$ cat config.mk
export PLATFORM = asap7
export DESIGN_NAME = uart_rx_ctrl_flat
export DESIGN_NICKNAME = d
export VERILOG_FILES = /design/src/rtl/uart_rx_ctrl_if.sv /design/src/rtl/uart_rx_ctrl.sv /design/src/flat_wrapper.sv
export SDC_FILE = /design/constraint.sdc
export NUM_CORES = 1
export LEC_CHECK = 0
export BUFFER_PORTS_ARGS = -buffer_cell BUFx2_ASAP7_75t_R
export CAP_MARGIN = 15
export CORE_MARGIN = 1
export CORE_UTILIZATION = 30
export CORNER = TC
export DETAILED_ROUTE_END_ITERATION = 7
export PLACE_DENSITY = 0.62
export SKIP_CTS_REPAIR_TIMING = 1
export SYNTH_ARGS = -nofsm -noshare
export SYNTH_HDL_FRONTEND = slang
export SYNTH_SLANG_ARGS = --single-unit
$ cat constraint.sdc
# times in ps, capacitances in fF
create_clock -name clk -period 580 [get_ports clk]
set_input_delay 29 -clock clk [delete_from_list [all_inputs] [get_ports clk]]
set_output_delay 29 -clock clk [all_outputs]
set_load 1 [all_outputs]
$ cat src/rtl/uart_rx_ctrl_if.sv
// Signal bundle between the UART RX sequencer and the sampler/checker slices.
// The master side is the sequencer; the slave side is whatever drives the line and
// the checker results (the checker slices, or a testbench).
interface uart_rx_ctrl_if #(
  parameter int DATA_WIDTH = 8
);
  localparam int BW = $clog2(DATA_WIDTH) + 1;

  logic          RX_IN;
  logic          PAR_EN;
  logic [5:0]    Prescale;
  logic          strt_glitch;
  logic          par_err;
  logic          stp_err;
  logic [4:0]    edge_count;
  logic [BW-1:0] bit_count;
  logic          dat_samp_en;
  logic          deser_en;
  logic          start_check_en;
  logic          parity_check_en;
  logic          stop_check_en;
  logic          data_valid;

  modport master (
    input  RX_IN, PAR_EN, Prescale, strt_glitch, par_err, stp_err,
    output edge_count, bit_count, dat_samp_en, deser_en,
           start_check_en, parity_check_en, stop_check_en, data_valid
  );

  modport slave (
    output RX_IN, PAR_EN, Prescale, strt_glitch, par_err, stp_err,
    input  edge_count, bit_count, dat_samp_en, deser_en,
           start_check_en, parity_check_en, stop_check_en, data_valid
  );
endinterface

$ cat src/rtl/uart_rx_ctrl.sv
// UART RX sequencer: owns the oversampling edge counter and the data bit counter,
// walks each frame through START/DATA/PARITY/STOP and enables the sampler,
// deserializer and checkers in turn. data_valid pulses only for clean frames.
// Every output is a register; enables are computed from the next state so that
// they line up with the state/edge_count the downstream slices observe.
module uart_rx_ctrl #(
  parameter int DATA_WIDTH = 8
) (
  input  logic           clk,
  input  logic           rst,
  uart_rx_ctrl_if.master bus
);
  localparam int BW = $clog2(DATA_WIDTH) + 1;
  localparam logic [BW-1:0] LAST_BIT = BW'(DATA_WIDTH - 1);

  typedef enum logic [2:0] {IDLE, START, DATA, PARITY, STOP} state_t;

  state_t        state_reg, state_next;
  logic [4:0]    edge_reg, edge_next;
  logic [BW-1:0] bit_reg, bit_next;
  logic          par_en_q_reg, par_en_q_next;
  logic          data_valid_reg, data_valid_next;
  logic          dat_samp_en_reg, deser_en_reg;
  logic          start_chk_reg, par_chk_reg, stop_chk_reg;

  logic [5:0]    presc_eff;
  logic [4:0]    last_edge;
  logic [5:0]    deser_edge;
  logic          at_le;

  // Bit timing derived from Prescale: floor at 8, last edge capped at 31, and the
  // deserializer strobe one edge after the checker sample point (Prescale/2+2).
  always_comb begin
    presc_eff  = (bus.Prescale < 6'd8) ? 6'd8 : bus.Prescale;
    last_edge  = (presc_eff > 6'd32) ? 5'd31 : 5'(presc_eff - 6'd1);
    deser_edge = {1'b0, presc_eff[5:1]} + 6'd3;
    // ">=" keeps the counter bounded if Prescale shrinks mid-frame.
    at_le      = (edge_reg >= last_edge);
  end

  // Next-state, counters and data_valid decision.
  always_comb begin
    state_next      = state_reg;
    bit_next        = bit_reg;
    par_en_q_next   = par_en_q_reg;
    data_valid_next = 1'b0;
    case (state_reg)
      IDLE: begin
        if (!bus.RX_IN) begin
          state_next    = START;
          par_en_q_next = bus.PAR_EN;
        end
      end
      START: begin
        if (at_le) begin
          if (bus.strt_glitch) begin
            state_next = IDLE;
          end else begin
            state_next = DATA;
            bit_next   = '0;
          end
        end
      end
      DATA: begin
        if (at_le) begin
          if (bit_reg == LAST_BIT) begin
            state_next = par_en_q_reg ? PARITY : STOP;
          end else begin
            bit_next = bit_reg + 1'b1;
          end
        end
      end
      PARITY: begin
        if (at_le) begin
          state_next = STOP;
        end
      end
      STOP: begin
        if (at_le) begin
          state_next = IDLE;
          // A stale par_err from an earlier parity frame must not veto this one.
          data_valid_next = !bus.stp_err && (!par_en_q_reg || !bus.par_err);
        end
      end
      default: state_next = IDLE;
    endcase
    if (state_next == IDLE) begin
      bit_next = '0;
    end
    edge_next = (state_reg == IDLE || at_le) ? 5'd0 : edge_reg + 5'd1;
  end

  // State, counters and registered enables; reset aborts any frame in flight.
  always_ff @(posedge clk or posedge rst) begin
    if (rst) begin
      state_reg       <= IDLE;
      edge_reg        <= 5'd0;
      bit_reg         <= '0;
      par_en_q_reg    <= 1'b0;
      data_valid_reg  <= 1'b0;
      dat_samp_en_reg <= 1'b0;
      deser_en_reg    <= 1'b0;
      start_chk_reg   <= 1'b0;
      par_chk_reg     <= 1'b0;
      stop_chk_reg    <= 1'b0;
    end else begin
      state_reg       <= state_next;
      edge_reg        <= edge_next;
      bit_reg         <= bit_next;
      par_en_q_reg    <= par_en_q_next;
      data_valid_reg  <= data_valid_next;
      dat_samp_en_reg <= (state_next != IDLE);
      deser_en_reg    <= (state_next == DATA) && ({1'b0, edge_next} == deser_edge);
      start_chk_reg   <= (state_next == START);
      par_chk_reg     <= (state_next == PARITY);
      stop_chk_reg    <= (state_next == STOP);
    end
  end

  assign bus.edge_count      = edge_reg;
  assign bus.bit_count       = bit_reg;
  assign bus.dat_samp_en     = dat_samp_en_reg;
  assign bus.deser_en        = deser_en_reg;
  assign bus.start_check_en  = start_chk_reg;
  assign bus.parity_check_en = par_chk_reg;
  assign bus.stop_check_en   = stop_chk_reg;
  assign bus.data_valid      = data_valid_reg;
endmodule

$ cat src/flat_wrapper.sv
// flat-port wrapper written by rule: the top's interface ports become plain ports
module uart_rx_ctrl_flat 
#(
  parameter int DATA_WIDTH = 8
)
  (clk, rst, bus_RX_IN, bus_PAR_EN, bus_Prescale, bus_strt_glitch, bus_par_err, bus_stp_err, bus_edge_count, bus_bit_count, bus_dat_samp_en, bus_deser_en, bus_start_check_en, bus_parity_check_en, bus_stop_check_en, bus_data_valid);
  uart_rx_ctrl_if #(.DATA_WIDTH(DATA_WIDTH)) bus_i ();
  input  logic clk;
  input  logic rst;
  input wire logic [$bits(bus_i.RX_IN)-1:0] bus_RX_IN;
  input wire logic [$bits(bus_i.PAR_EN)-1:0] bus_PAR_EN;
  input wire logic [$bits(bus_i.Prescale)-1:0] bus_Prescale;
  input wire logic [$bits(bus_i.strt_glitch)-1:0] bus_strt_glitch;
  input wire logic [$bits(bus_i.par_err)-1:0] bus_par_err;
  input wire logic [$bits(bus_i.stp_err)-1:0] bus_stp_err;
  output wire logic [$bits(bus_i.edge_count)-1:0] bus_edge_count;
  output wire logic [$bits(bus_i.bit_count)-1:0] bus_bit_count;
  output wire logic [$bits(bus_i.dat_samp_en)-1:0] bus_dat_samp_en;
  output wire logic [$bits(bus_i.deser_en)-1:0] bus_deser_en;
  output wire logic [$bits(bus_i.start_check_en)-1:0] bus_start_check_en;
  output wire logic [$bits(bus_i.parity_check_en)-1:0] bus_parity_check_en;
  output wire logic [$bits(bus_i.stop_check_en)-1:0] bus_stop_check_en;
  output wire logic [$bits(bus_i.data_valid)-1:0] bus_data_valid;
  assign bus_i.RX_IN = bus_RX_IN;
  assign bus_i.PAR_EN = bus_PAR_EN;
  assign bus_i.Prescale = bus_Prescale;
  assign bus_i.strt_glitch = bus_strt_glitch;
  assign bus_i.par_err = bus_par_err;
  assign bus_i.stp_err = bus_stp_err;
  assign bus_edge_count = bus_i.edge_count;
  assign bus_bit_count = bus_i.bit_count;
  assign bus_dat_samp_en = bus_i.dat_samp_en;
  assign bus_deser_en = bus_i.deser_en;
  assign bus_start_check_en = bus_i.start_check_en;
  assign bus_parity_check_en = bus_i.parity_check_en;
  assign bus_stop_check_en = bus_i.stop_check_en;
  assign bus_data_valid = bus_i.data_valid;
  uart_rx_ctrl #(.DATA_WIDTH(DATA_WIDTH)) u_core (.clk(clk), .rst(rst), .bus(bus_i));
endmodule
; ---- Word-level counts from Yosys, hierarchy flattened
; Cells that the tools add are included.
[op_classes]
muxes = 20
n_bitwise = 1
n_lt_le_gt_ge = 3
addsub = 4
n_eq_ne = 14
reduce_logical = 13
[op_table]
columns = op, n
row1 = $mux W3, 7
row2 = $mux W4, 5
row3 = $pmux W3 S5, 1
row4 = $eq A3 B2 Y1 const B, 4
row5 = $mux W5, 2
row6 = $pmux W4 S2, 1
row7 = $add A5 B2 Y6 const B, 1
row8 = $eq A3 B1 Y1 const B, 2
row9 = $eq A3 B3 Y1 const B, 2
row10 = $eq A5 B6 Y1, 1
row11 = $gt A6 B6 Y1 const B, 1
row12 = $logic_not A3 Y1, 2
row13 = $lt A6 B4 Y1 const B, 1
row14 = $mux W6, 1
row15 = $ne A3 B1 Y1 const B, 2
row16 = $reduce_bool A3 Y1, 2
row17 = $add A5 B1 Y5 const B, 1
row18 = $ge A5 B5 Y1, 1
row19 = $reduce_and A5 Y1, 1
row20 = $sub A5 B1 Y5 const B, 1
row21 = $add A4 B1 Y4 const B, 1
row22 = $eq A4 B3 Y1 const B, 1
row23 = $logic_not A1 Y1, 3
row24 = $ne A3 B2 Y1 const B, 1
row25 = 7 further kinds, 10
[word_totals]
reg_bits = 19
in_bits = 13
output_inout_bits = 15
word_cells = 65

; ---- Longest topological paths before layout
; Gate-level depths: netlist of run 1.
[depth]
word_depth = 10
depth_mapped = 12
ltp_nobuf = 9

; ---- Worst setup path after synthesis of run 1
; OpenSTA, ideal clock, no wires.
[synth_timing]
kind = input to register
startpoint = input bus_Prescale[2]
endpoint = register u_core.deser_en_reg, in the netlist u_core.bus.deser_en
t_arrival_ps = 364.3
setup_ps = 22.2
n_path_buf = 3
required_time_ps = 557.8
path_slack_ps = 193.5
stages = 12
path_cell_list = BUFx6f > OR4x1 > AO21x2 > XNOR2x1 > OR4x1 > OA211x2 > BUFx2 > AND3x1 > BUFx2 > XOR2x2 > AO21x1 > AND4x1
[synth_between]
elab_chain_cells = 9
elab_cells_between_ends = 17
classes_between = add/sub: 2 / order compare: 3 / eq/ne: 2 / mux: 8 / reduce/logical: 2
[synth_rtl]
columns = element, line
row1 = "start, declared", flat_wrapper.sv:12  ; input wire logic [$bits(bus_i.Prescale)-1:0] bus_Prescale;
row2 = $lt A6 B4 Y1, uart_rx_ctrl.sv:34  ; presc_eff = (bus.Prescale < 6'd8) ? 6'd8 : bus.Prescale;
row3 = $mux W6 *, uart_rx_ctrl.sv:34
row4 = $sub A5 B1 Y5 or $gt A6 B6 Y1 (tied branches), uart_rx_ctrl.sv:35  ; last_edge = (presc_eff > 6'd32) ? 5'd31 : 5'(presc_eff - 6'd1);
row5 = $mux W5 *, uart_rx_ctrl.sv:35
row6 = $ge A5 B5 Y1 *, uart_rx_ctrl.sv:38  ; at_le = (edge_reg >= last_edge);
row7 = $logic_or A1 B1 Y1 *, uart_rx_ctrl.sv:90  ; edge_next = (state_reg == IDLE || at_le) ? 5'd0 : edge_reg + 5'd1;
row8 = $mux W5 *, uart_rx_ctrl.sv:90
row9 = net u_core.edge_next[4], uart_rx_ctrl.sv:19  ; logic [4:0] edge_reg, edge_next;
row10 = $eq A5 B6 Y1 *, uart_rx_ctrl.sv:113  ; deser_en_reg <= (state_next == DATA) && ({1'b0, edge_next} == deser_edge);
row11 = $logic_and A1 B1 Y1 *, uart_rx_ctrl.sv:113
row12 = "end signal, assigned", uart_rx_ctrl.sv:113
row13 = "end, declared", uart_rx_ctrl.sv:23  ; logic dat_samp_en_reg, deser_en_reg;
; The timed path passes the listed nets; every way through them passes the cells marked *.
; A chain may end at the register's enable or synchronous reset.

; ---- Worst setup path in the final report of run 1
[layout_timing]
startpoint = register u_core.bit_reg[0], in the netlist u_core.bus.bit_count[0]
endpoint = register u_core.bit_reg[1], in the netlist u_core.bus.bit_count[1]
[layout_between]
elab_chain_cells = 7
elab_cells_between_ends = 16
classes_between = add/sub: 1 / eq/ne: 5 / mux: 7 / reduce/logical: 3
[layout_rtl]
columns = element, line
row1 = "start, declared", uart_rx_ctrl.sv:20  ; logic [BW-1:0] bit_reg, bit_next;
row2 = "start signal, assigned", uart_rx_ctrl.sv:109  ; bit_reg <= bit_next;
row3 = $eq A4 B3 Y1, uart_rx_ctrl.sv:66  ; if (bit_reg == LAST_BIT) begin
row4 = $mux W3, uart_rx_ctrl.sv:66
row5 = $mux W3, uart_rx_ctrl.sv:65  ; if (at_le) begin
row6 = $pmux W3 S5, uart_rx_ctrl.sv:47  ; case (state_reg)
row7 = $logic_not A3 Y1, uart_rx_ctrl.sv:87  ; if (state_next == IDLE) begin
row8 = $ne A3 B1 Y1 (no line) (tied with other cells), -
row9 = $reduce_and A5 Y1 (no line), -
; Parallel ways exist; a longest one is shown, timed or not. The select of a mux whose other input is x is not followed.

==> results of run 1 <==
## final cells by class
type / instances / area share
Sequential cell: 18 / 0.281
Timing Repair Buffer: 29 / 0.0869
Clock buffer: 4 / 0.0162
Tie cell: 18 / 0.0324
Tap cell: 60 / 0.0719
Multi-Input combinational cell: 105 / 0.460
Inverter: 29 / 0.0522
## worst min-delay path: stages
cell and delay [ps]:
BUFx2_ASAP7_75t_R 16, NOR2x1_ASAP7_75t_R 10, OA21x2_ASAP7_75t_R 23
## kinds of logic (layout without fill, tap and decap cells)
family / after synthesis / in the layout
other: 1 / 18
adders and majority gates: 1 / 1
AOI/OAI and AO/OA: 37 / 37
buffers and inverters: 38 / 62
DFF: 18 / 18
and+or+nand+nor: 59 / 59
xor gates and xnor gates: 8 / 8
## per-stage QoR
stage	hold slack, ps	utilization	cells	total power [uW]
final	11.4	0.368	263	165
after global routing	7.95	0.368	263	173
after CTS	-2.31	0.366	261	166
after detailed placement	56.1	0.360	257	144
after global placement	55.8	0.360	257	144
after floorplan	37.8	-	179	132
## power by group through the flow
stage                     sequential, uW  clock, uW  combinational (uW)
final                               52.4       22.6                89.9
after global routing                53.1       24.5                95.6
after CTS                           52.5       23.2                90.6
after detailed placement            53.6          0                90.4
after global placement              53.6          0                90.3
after floorplan                     51.2          0                80.5
## cells in the mapped netlist (all sizes together)
cell,count
OA31,1
OAI21,7
OR3,10
AOI21,1
NAND2,5
MAJ,1
XOR2,2
DFFASRHQN,18
AO32,5
AND3,12
OA211,3
TIEHI,1
OA22,1
XNOR2,6
AND4,1
OR4,5
BUF,9
AND2,14
INV,29
AO21,10
AO221,2
AOI211,2
NOR2,5
OR2,5
OA21,5
NOR3,2
## metal layers
metal / GRT usage / up-vias / part of all wire
M7: 0 / - / 0
M6: 0 / 0 / 0
M5: 0.0163 / 0 / 0.036
M4: 0.0192 / 18 / 0.092
M3: 0.0853 / 69 / 0.47
M2: 0.100 / 778 / 0.40
M1: - / 604 / -
## path summary, 6_finish.rpt
path                                    startpoint                      end  slack [ps]  depth (start not counted)
max reg2reg                u_core.bus.bit_count[0]  u_core.bus.bit_count[1]         184                          9
min reg2reg                u_core.bus.bit_count[3]  u_core.bus.bit_count[3]          75                          2
max                        u_core.bus.bit_count[0]  u_core.bus.bit_count[1]         184                          9
min                                      bus_RX_IN      u_core.par_en_q_reg          11                          3
max in group asynchronous                      rst      u_core.state_reg[0]         534                          2
min in group asynchronous                      rst  u_core.bus.bit_count[0]          16                          2
==> results by stage, run 1 <==
Critical path:
- The critical-path maximum fanout is 6.
- The worst stage delay on the critical path is 83 ps.
- The critical path goes through OR3x1 -> OR2x2 -> OA21x2 -> AO21x1 -> OA22x2 -> AO32x1 -> AOI211x1 -> OR2x2 -> AO32x2.
- For this design, the slowest cell found on the critical path is DFFASRHQNx1_ASAP7_75t_R.
- The family with the most delay on the worst path is compound AO/OA/AOI/OAI gates.
- The data arrival time of the critical path is 424 ps.
- The most numerous cell type found on the critical path is OR2x2_ASAP7_75t_R.
- STA classifies the critical path startpoint as a flip-flop.
- The class of the most critical setup path is reg2reg.
- The count of buffering cells on the critical path with inverters included is 0.
- For the worst setup path, the data required time is just over 600 ps.
- The type of destination of the critical path is a flip-flop.

Clocking:
- In this run the number of H-tree levels came out at 1.
- After clock tree synthesis, the clock-pin slew on the worst setup and hold paths is about 33 ps.
- The clock tree from TritonCTS is built.
- The clock latency reported for the late side of the worst-skew pair is 46 ps.
- The clock passes through at most 2 buffers.
- Clock tree synthesis inserted a total of 3 buffers.
- Clock tree synthesis selected as its root buffer the cell BUFx2_ASAP7_75t_R.
- Counting every sink on the clock net gives 18.

Synthesis:
- The number of cells produced by synthesis is 162.
- The share of synthesized area occupied by flip-flops and latches is 0.337.
- The count of different cell masters after synthesis is 33.
- Of the total synthesized cell area, the portion taken by full adders, half adders and majority gates is 0.00649.
- Yosys attributes the largest share of cell area to DFFASRHQNx1_ASAP7_75t_R 34%, INVx1_ASAP7_75t_R 6.3%, AND2x2_ASAP7_75t_R 6.1%.
- The dominant cell type by area after synthesis is DFFASRHQNx1_ASAP7_75t_R.
- By area, the combinational part of the netlist is dominated by simple AND/OR/NAND/NOR gates.
- The number of synthesis warnings is 1.
- The compound-cell area share of the yosys netlist is 0.213.
- The synthesized area per cell is 0.125 um^2.
- Of the total synthesized cell area, the portion taken by XOR and XNOR cells is 0.0642.
- The simple-gate share of the synthesized area is 0.269.
- Of the post-synthesis cell area, the dominant cell type holds 0.337.
- The cell area that synthesis handed to floorplanning was 20.2 um^2.
- The synthesized flop and latch total is 18.

Floorplan:
- The height of the die is 10.2 um.
- For this configuration, the core starts out at a cell density of 0.306.
- The x dimension of the die is 10.2 um.
- The number of placement rows is 30.
- The placeable core area is 66.0 um^2.
- The floorplan step defined a die boundary enclosing 104 um^2.
- The number of primary I/O pins is 28.

Cells and area:
- The most common cell after layout, fill and taps aside is BUFx2_ASAP7_75t_R.
- Of the cells placed in the final design, the portion with a size suffix greater than 1 is 0.369.
- Compared with the post-synthesis result, the final layout area differs by 20.3%.
- The multi-input combinational cells in the finished layout cover a total of about 11 um^2.
- 0 antenna diodes ended up in the layout.
- The storage element area is 6.82 um^2.
- After routing the design area is 24.3 um^2.
- The library cells used most frequently in the layout, excluding fill and tap cells, are 32 x BUFx2_ASAP7_75t_R, 29 x INVx1_ASAP7_75t_R, 18 x DFFASRHQNx1_ASAP7_75t_R, 18 x TIEHIx1_ASAP7_75t_R, 14 x AND2x2_ASAP7_75t_R.
- The number of filler instances in the final layout is 360.
- The register with the most flip-flops in the layout has 5 of them.
- The number of nets in the layout is about 220.

Routing:
- The post-detailed-routing wire length is 358 um.
- The number of vias per cell is around 5.6.
- Across all layers, the routed design uses 1469 vias.
- Dividing the detail-routed wire length by the instance count gives around 1.4 um.
- The number of search-and-repair iterations in the first detailed-routing pass is 2.
- The wire length on M4 is 33 um.
- The M2 wire length is 143 um.
- In the routed design, unresolved DRC markers number 0.
- The M3 routed wirelength is 167 um.
- The detailed router finished its first iteration with 39 violations.
- The remaining antenna violation count is 0.

Timing:
- The count of endpoints failing hold in the final timing report was 0.
- The smallest clock period supported by the final layout is computed as 396 ps.
- Measured against its own limit, the worst slew margin works out to 0.511.
- The fraction of the cycle the final worst path needs is 0.683.
- The clock tree skew after final layout is between 5 and 6 ps.
- For this run, the top clock speed supported by timing is around 2.5 GHz.
- Setup repair after global routing left no endpoint under its margin.
- After layout, the worst setup slack is around 180 ps.
- The slew of the pin with the lowest slew margin is between 150 and 200 ps.
- The count of pins over their slew limit is 0.
- The total setup violations reported at the end of the flow is 0.
- Summed over all failing endpoints, the final setup total negative slack is 0 ps.

Global routing:
- The largest net degree at the start of global routing is 19.
- In the global route stage, overall resource usage came out at 0.0450.
- For this run the aggregate overflow at the end of global routing stands at 0.
- The via count of the first global-routing pass came to 1369.
- The first-pass GRT wire length is 592 um.

Power:
- The worst-case vdd ir drop is 0.00108 V.
- The power share of the clock group is 0.137.
- The internal portion of the total power is 99.4 uW.
- The share of total power dissipated in combinational logic is 0.545.
- The power density over cell area is 6780 mW/mm^2.
- Summed over all nets, the switching power comes to about 66 uW.
- The sequential group share of total power is 0.318.
- For this design the static power due to leakage is about 0.017 uW.
- Of the total power, the share spent switching nets is 0.397.

Placed design:
- The sum of net half-perimeters after detailed placement is 288 um.
- The count of input and output buffers is 27.
- The instance area at placement is 23.8 um^2.
- The pre-CTS setup slack is 170 ps.
- Routability-driven placement finished with a final weighted congestion of just over 0.5.

Job:
- Max-cap violations in this run came to 0.

Min path:
- The kind of path behind the tightest hold check is in2reg.

Status:
- The flow ran to the end, and the final reports show no timing, DRC or antenna violations.
Note: power is estimated with default switching activity, not from simulation.
==> run 2: changes to the inputs <==
==> constraint.sdc (replaced) <==
# times in ps, capacitances in fF
create_clock -name clk -period 370 [get_ports clk]
set_input_delay 18.5 -clock clk [delete_from_list [all_inputs] [get_ports clk]]
set_output_delay 18.5 -clock clk [all_outputs]
set_load 1 [all_outputs]
==> results by stage, run 2 (synthesis gave the netlist of run 1 again) <==
Placed design:
- The routability-driven placement congestion ratio is 0.508 (-0.43%).
- The sum of net half-perimeters after detailed placement is 316 um (+9.6%).
- The count of input and output buffers is 27 (unchanged).

Power:
- The power density over cell area is 10300 mW/mm^2 (+52%).
- The leakage power is 0.0194 uW (+13%).
- The worst-case vdd ir drop came to 0.00179 V (+66%).

Global routing:
- The total overflow reported by the global router was 0 (unchanged).
- The largest net degree at the start of global routing came to 19 (unchanged).
- The via count of the first global-routing pass is 1455 (+6.3%).
- The total routing usage reported by global routing came to 0.0481 (+0.00310).
- The first-pass GRT wire length is 637 um (+7.6%).

Cells and area:
- The flip-flop count of the largest register after layout is 5 (unchanged).
- The antenna cell count is 0 (unchanged).
- The end-of-flow core utilization is 0.389 (+0.0212).
- The number of nets in the layout is 235 (+8.3%).
- The share of layout cells above drive strength 1 is 0.418 (+0.0487).
- The area of the multi-input gates is 11.2 um^2 (unchanged).
- The area growth from synthesis to layout is 27.2%.
- The number of filler instances in the final layout is 375 (+4.2%).
- The library cell used most frequently in the layout, excluding fill and tap cells, is BUFx2_ASAP7_75t_R.
- The library cells used most frequently in the layout, excluding fill and tap cells, are 32 x BUFx2_ASAP7_75t_R, 29 x INVx1_ASAP7_75t_R, 18 x BUFx3_ASAP7_75t_R, 18 x DFFASRHQNx1_ASAP7_75t_R, 18 x TIEHIx1_ASAP7_75t_R.
- The storage element area came to 6.82 um^2 (unchanged).

Clocking:
- The CTS buffer count is 3 (unchanged).
- The clock latency reported for the late side of the worst-skew pair is 45 ps (about the same).
- The number of levels the H-tree was split into is 1 (unchanged).
- The clock tree buffer depth is 2 (unchanged).
- The clock transition at the register clock pins on the worst setup and hold paths after CTS was 31 ps (-2 ps).
- The CTS sink count was 18 (unchanged).
- The clock tree from TritonCTS is built.
- The tree is rooted in a BUFx2_ASAP7_75t_R.

Routing:
- The DRC marker count from the first detailed-route iteration is 19 (-51%).
- The post-detailed-route DRC marker count is 0 (unchanged).
- The post-detailed-routing wire length is 379 um (+5.9%).
- The remaining antenna violation count was 0 (unchanged).
- The number of search-and-repair iterations in the first detailed-routing pass is 4 (+2).
- The detailed-route via count is 1536 (+4.6%).
- The wire length per cell is 1.35 um (-0.56%).
- The number of vias per cell is 5.49 (-1.8%).

Timing:
- The total setup violations reported at the end of the flow was 0 (unchanged).
- The count of pins over their slew limit is 0 (unchanged).
- The normalized max-slew margin is 0.514 (+0.00356).
- The fraction of the cycle the final worst path needs came to 0.959 (+0.276).
- The clock tree skew after final layout is 4.27 ps (-0.809 ps).
- The clock period minus final worst setup slack is 355 ps (-41.1 ps).
- The maximum achievable frequency came to 2.82 GHz (+12%).
- The count of endpoints failing hold in the final timing report came to 0 (unchanged).
- The minimum hold slack is 2.61 ps (-8.82 ps).
- Setup repair after global routing left no endpoint under its margin.
- The slew of the pin with the lowest slew margin is 155 ps (-1.14 ps).

Critical path:
- Traced cell by cell, the critical path runs through BUFx3 -> NOR3x1 -> OR4x1 -> OAI21x1 -> AO221x1 -> AOI211x1 -> BUFx3 -> OAI21x1 -> AO32x2.
- The destination of the critical timing path is u_core.bus.bit_count[2].
- The worst setup path is captured at a flip-flop.
- The launch instance of the worst register-to-register path is u_core.bus.edge_count[3].
- The endpoint required time on the critical path is 398 ps (-210 ps).
- The data arrival time of the critical path is 383 ps (-41 ps).
- The count of buffering cells on the critical path with inverters included is 2 (+2).
- The critical-path maximum fanout is 5 (-1).
- The worst stage delay on the critical path was 77 ps (-6 ps).
- The family with the most delay on the worst path is compound AO/OA/AOI/OAI gates.
- The number of cells on the worst reg-to-reg path is 9 (unchanged).
- For this design, the slowest cell found on the critical path is DFFASRHQNx1_ASAP7_75t_R.
- The startpoint type of the worst setup path is a flip-flop.
- The setup slack of the worst register-to-register path came to 15 ps (-169 ps).
- The end of the worst register-to-register path is u_core.bus.bit_count[2].
- The class of the most critical setup path is reg2reg.
- The logic depth of the worst path, buffers included is 9 (unchanged).
- The launch point of the critical path is u_core.bus.edge_count[3].

Floorplan:
- The x dimension of the die was 10.2 um (unchanged).
- The number of placement rows is 30 (unchanged).
- The area enclosed by the die boundary came to 104 um^2 (unchanged).
- The initial core utilization was 0.306 (unchanged).
- The number of primary I/O pins came to 28 (unchanged).
- The height of the die is 10.2 um (unchanged).
- The placeable core area is 66.0 um^2 (unchanged).

Min path:
- In this run the most critical hold path is launched from bus_RX_IN.
- The kind of path behind the tightest hold check is in2reg.

Status:
- The run finished with clean final reports.

Job:
- The count of maximum capacitance violations is 0 (unchanged).
==> run 2: routing by layer <==
layer  GRT usage  share of wire  routed length [um]
M6             0              0                   0
M5        0.0138          0.026                  10
M2        0.0971           0.38                 144
M7             0              0                   0
M3         0.101           0.50                 189
M4        0.0220          0.092                  35
==> run 2: metrics by stage <==
| step | setup slack, ps | cell area, um^2 | instances | total power, uW | TNS (ps) |
|---|---|---|---|---|---|
| 6_report | 15.1 | 25.7 | 280 | 266 | 0 |
| 5_1_grt | 0.0623 | 25.7 | 280 | 278 | 0 |
| 4_1_cts | 13.9 | 25.6 | 278 | 268 | 0 |
| 3_5_place_dp | -7.00 | 25.4 | 275 | 242 | -13.5 |
| 3_3_place_gp | -2.25 | 25.4 | 275 | 242 | -4.33 |
| 2_1_floorplan | -4.39 | 21.0 | 179 | 207 | -8.80 |
==> run 2: worst min path at each step <==
stage                                  endpoint  depth (start not counted)
after floorplan           u_core.bus.data_valid                          2
after global placement    u_core.bus.data_valid                          3
after detailed placement  u_core.bus.data_valid                          3
after CTS                 u_core.bus.data_valid                          3
after global routing        u_core.par_en_q_reg                          3
final                       u_core.par_en_q_reg                          3
==> run 2: power by group <==
part / switching, uW / internal [uW]
logic: 78.6 / 85.5
registers: 9.58 / 66.1
clock network: 17.3 / 8.49
total: 106 / 160
==> run 2: cell type report <==
cell class | count | share of cell area
Multi-Input combinational cell | 105 | 0.435
Tie cell | 18 | 0.0306
Clock buffer | 3 | 0.00850
Sequential cell | 18 | 0.265
Timing Repair Buffer | 47 | 0.143
Inverter | 29 | 0.0493
Tap cell | 60 | 0.0680
==> run 2: worst register-to-register path, stage delays in order (launching register included) <==
cell and delay (ps):
DFFASRHQNx1_ASAP7_75t_R 77, BUFx3_ASAP7_75t_R 32, NOR3x1_ASAP7_75t_R 13, OR4x1_ASAP7_75t_R 48, OAI21x1_ASAP7_75t_R 26, AO221x1_ASAP7_75t_R 36
AOI211x1_ASAP7_75t_R 33, BUFx3_ASAP7_75t_R 32, OAI21x1_ASAP7_75t_R 12, AO32x2_ASAP7_75t_R 30
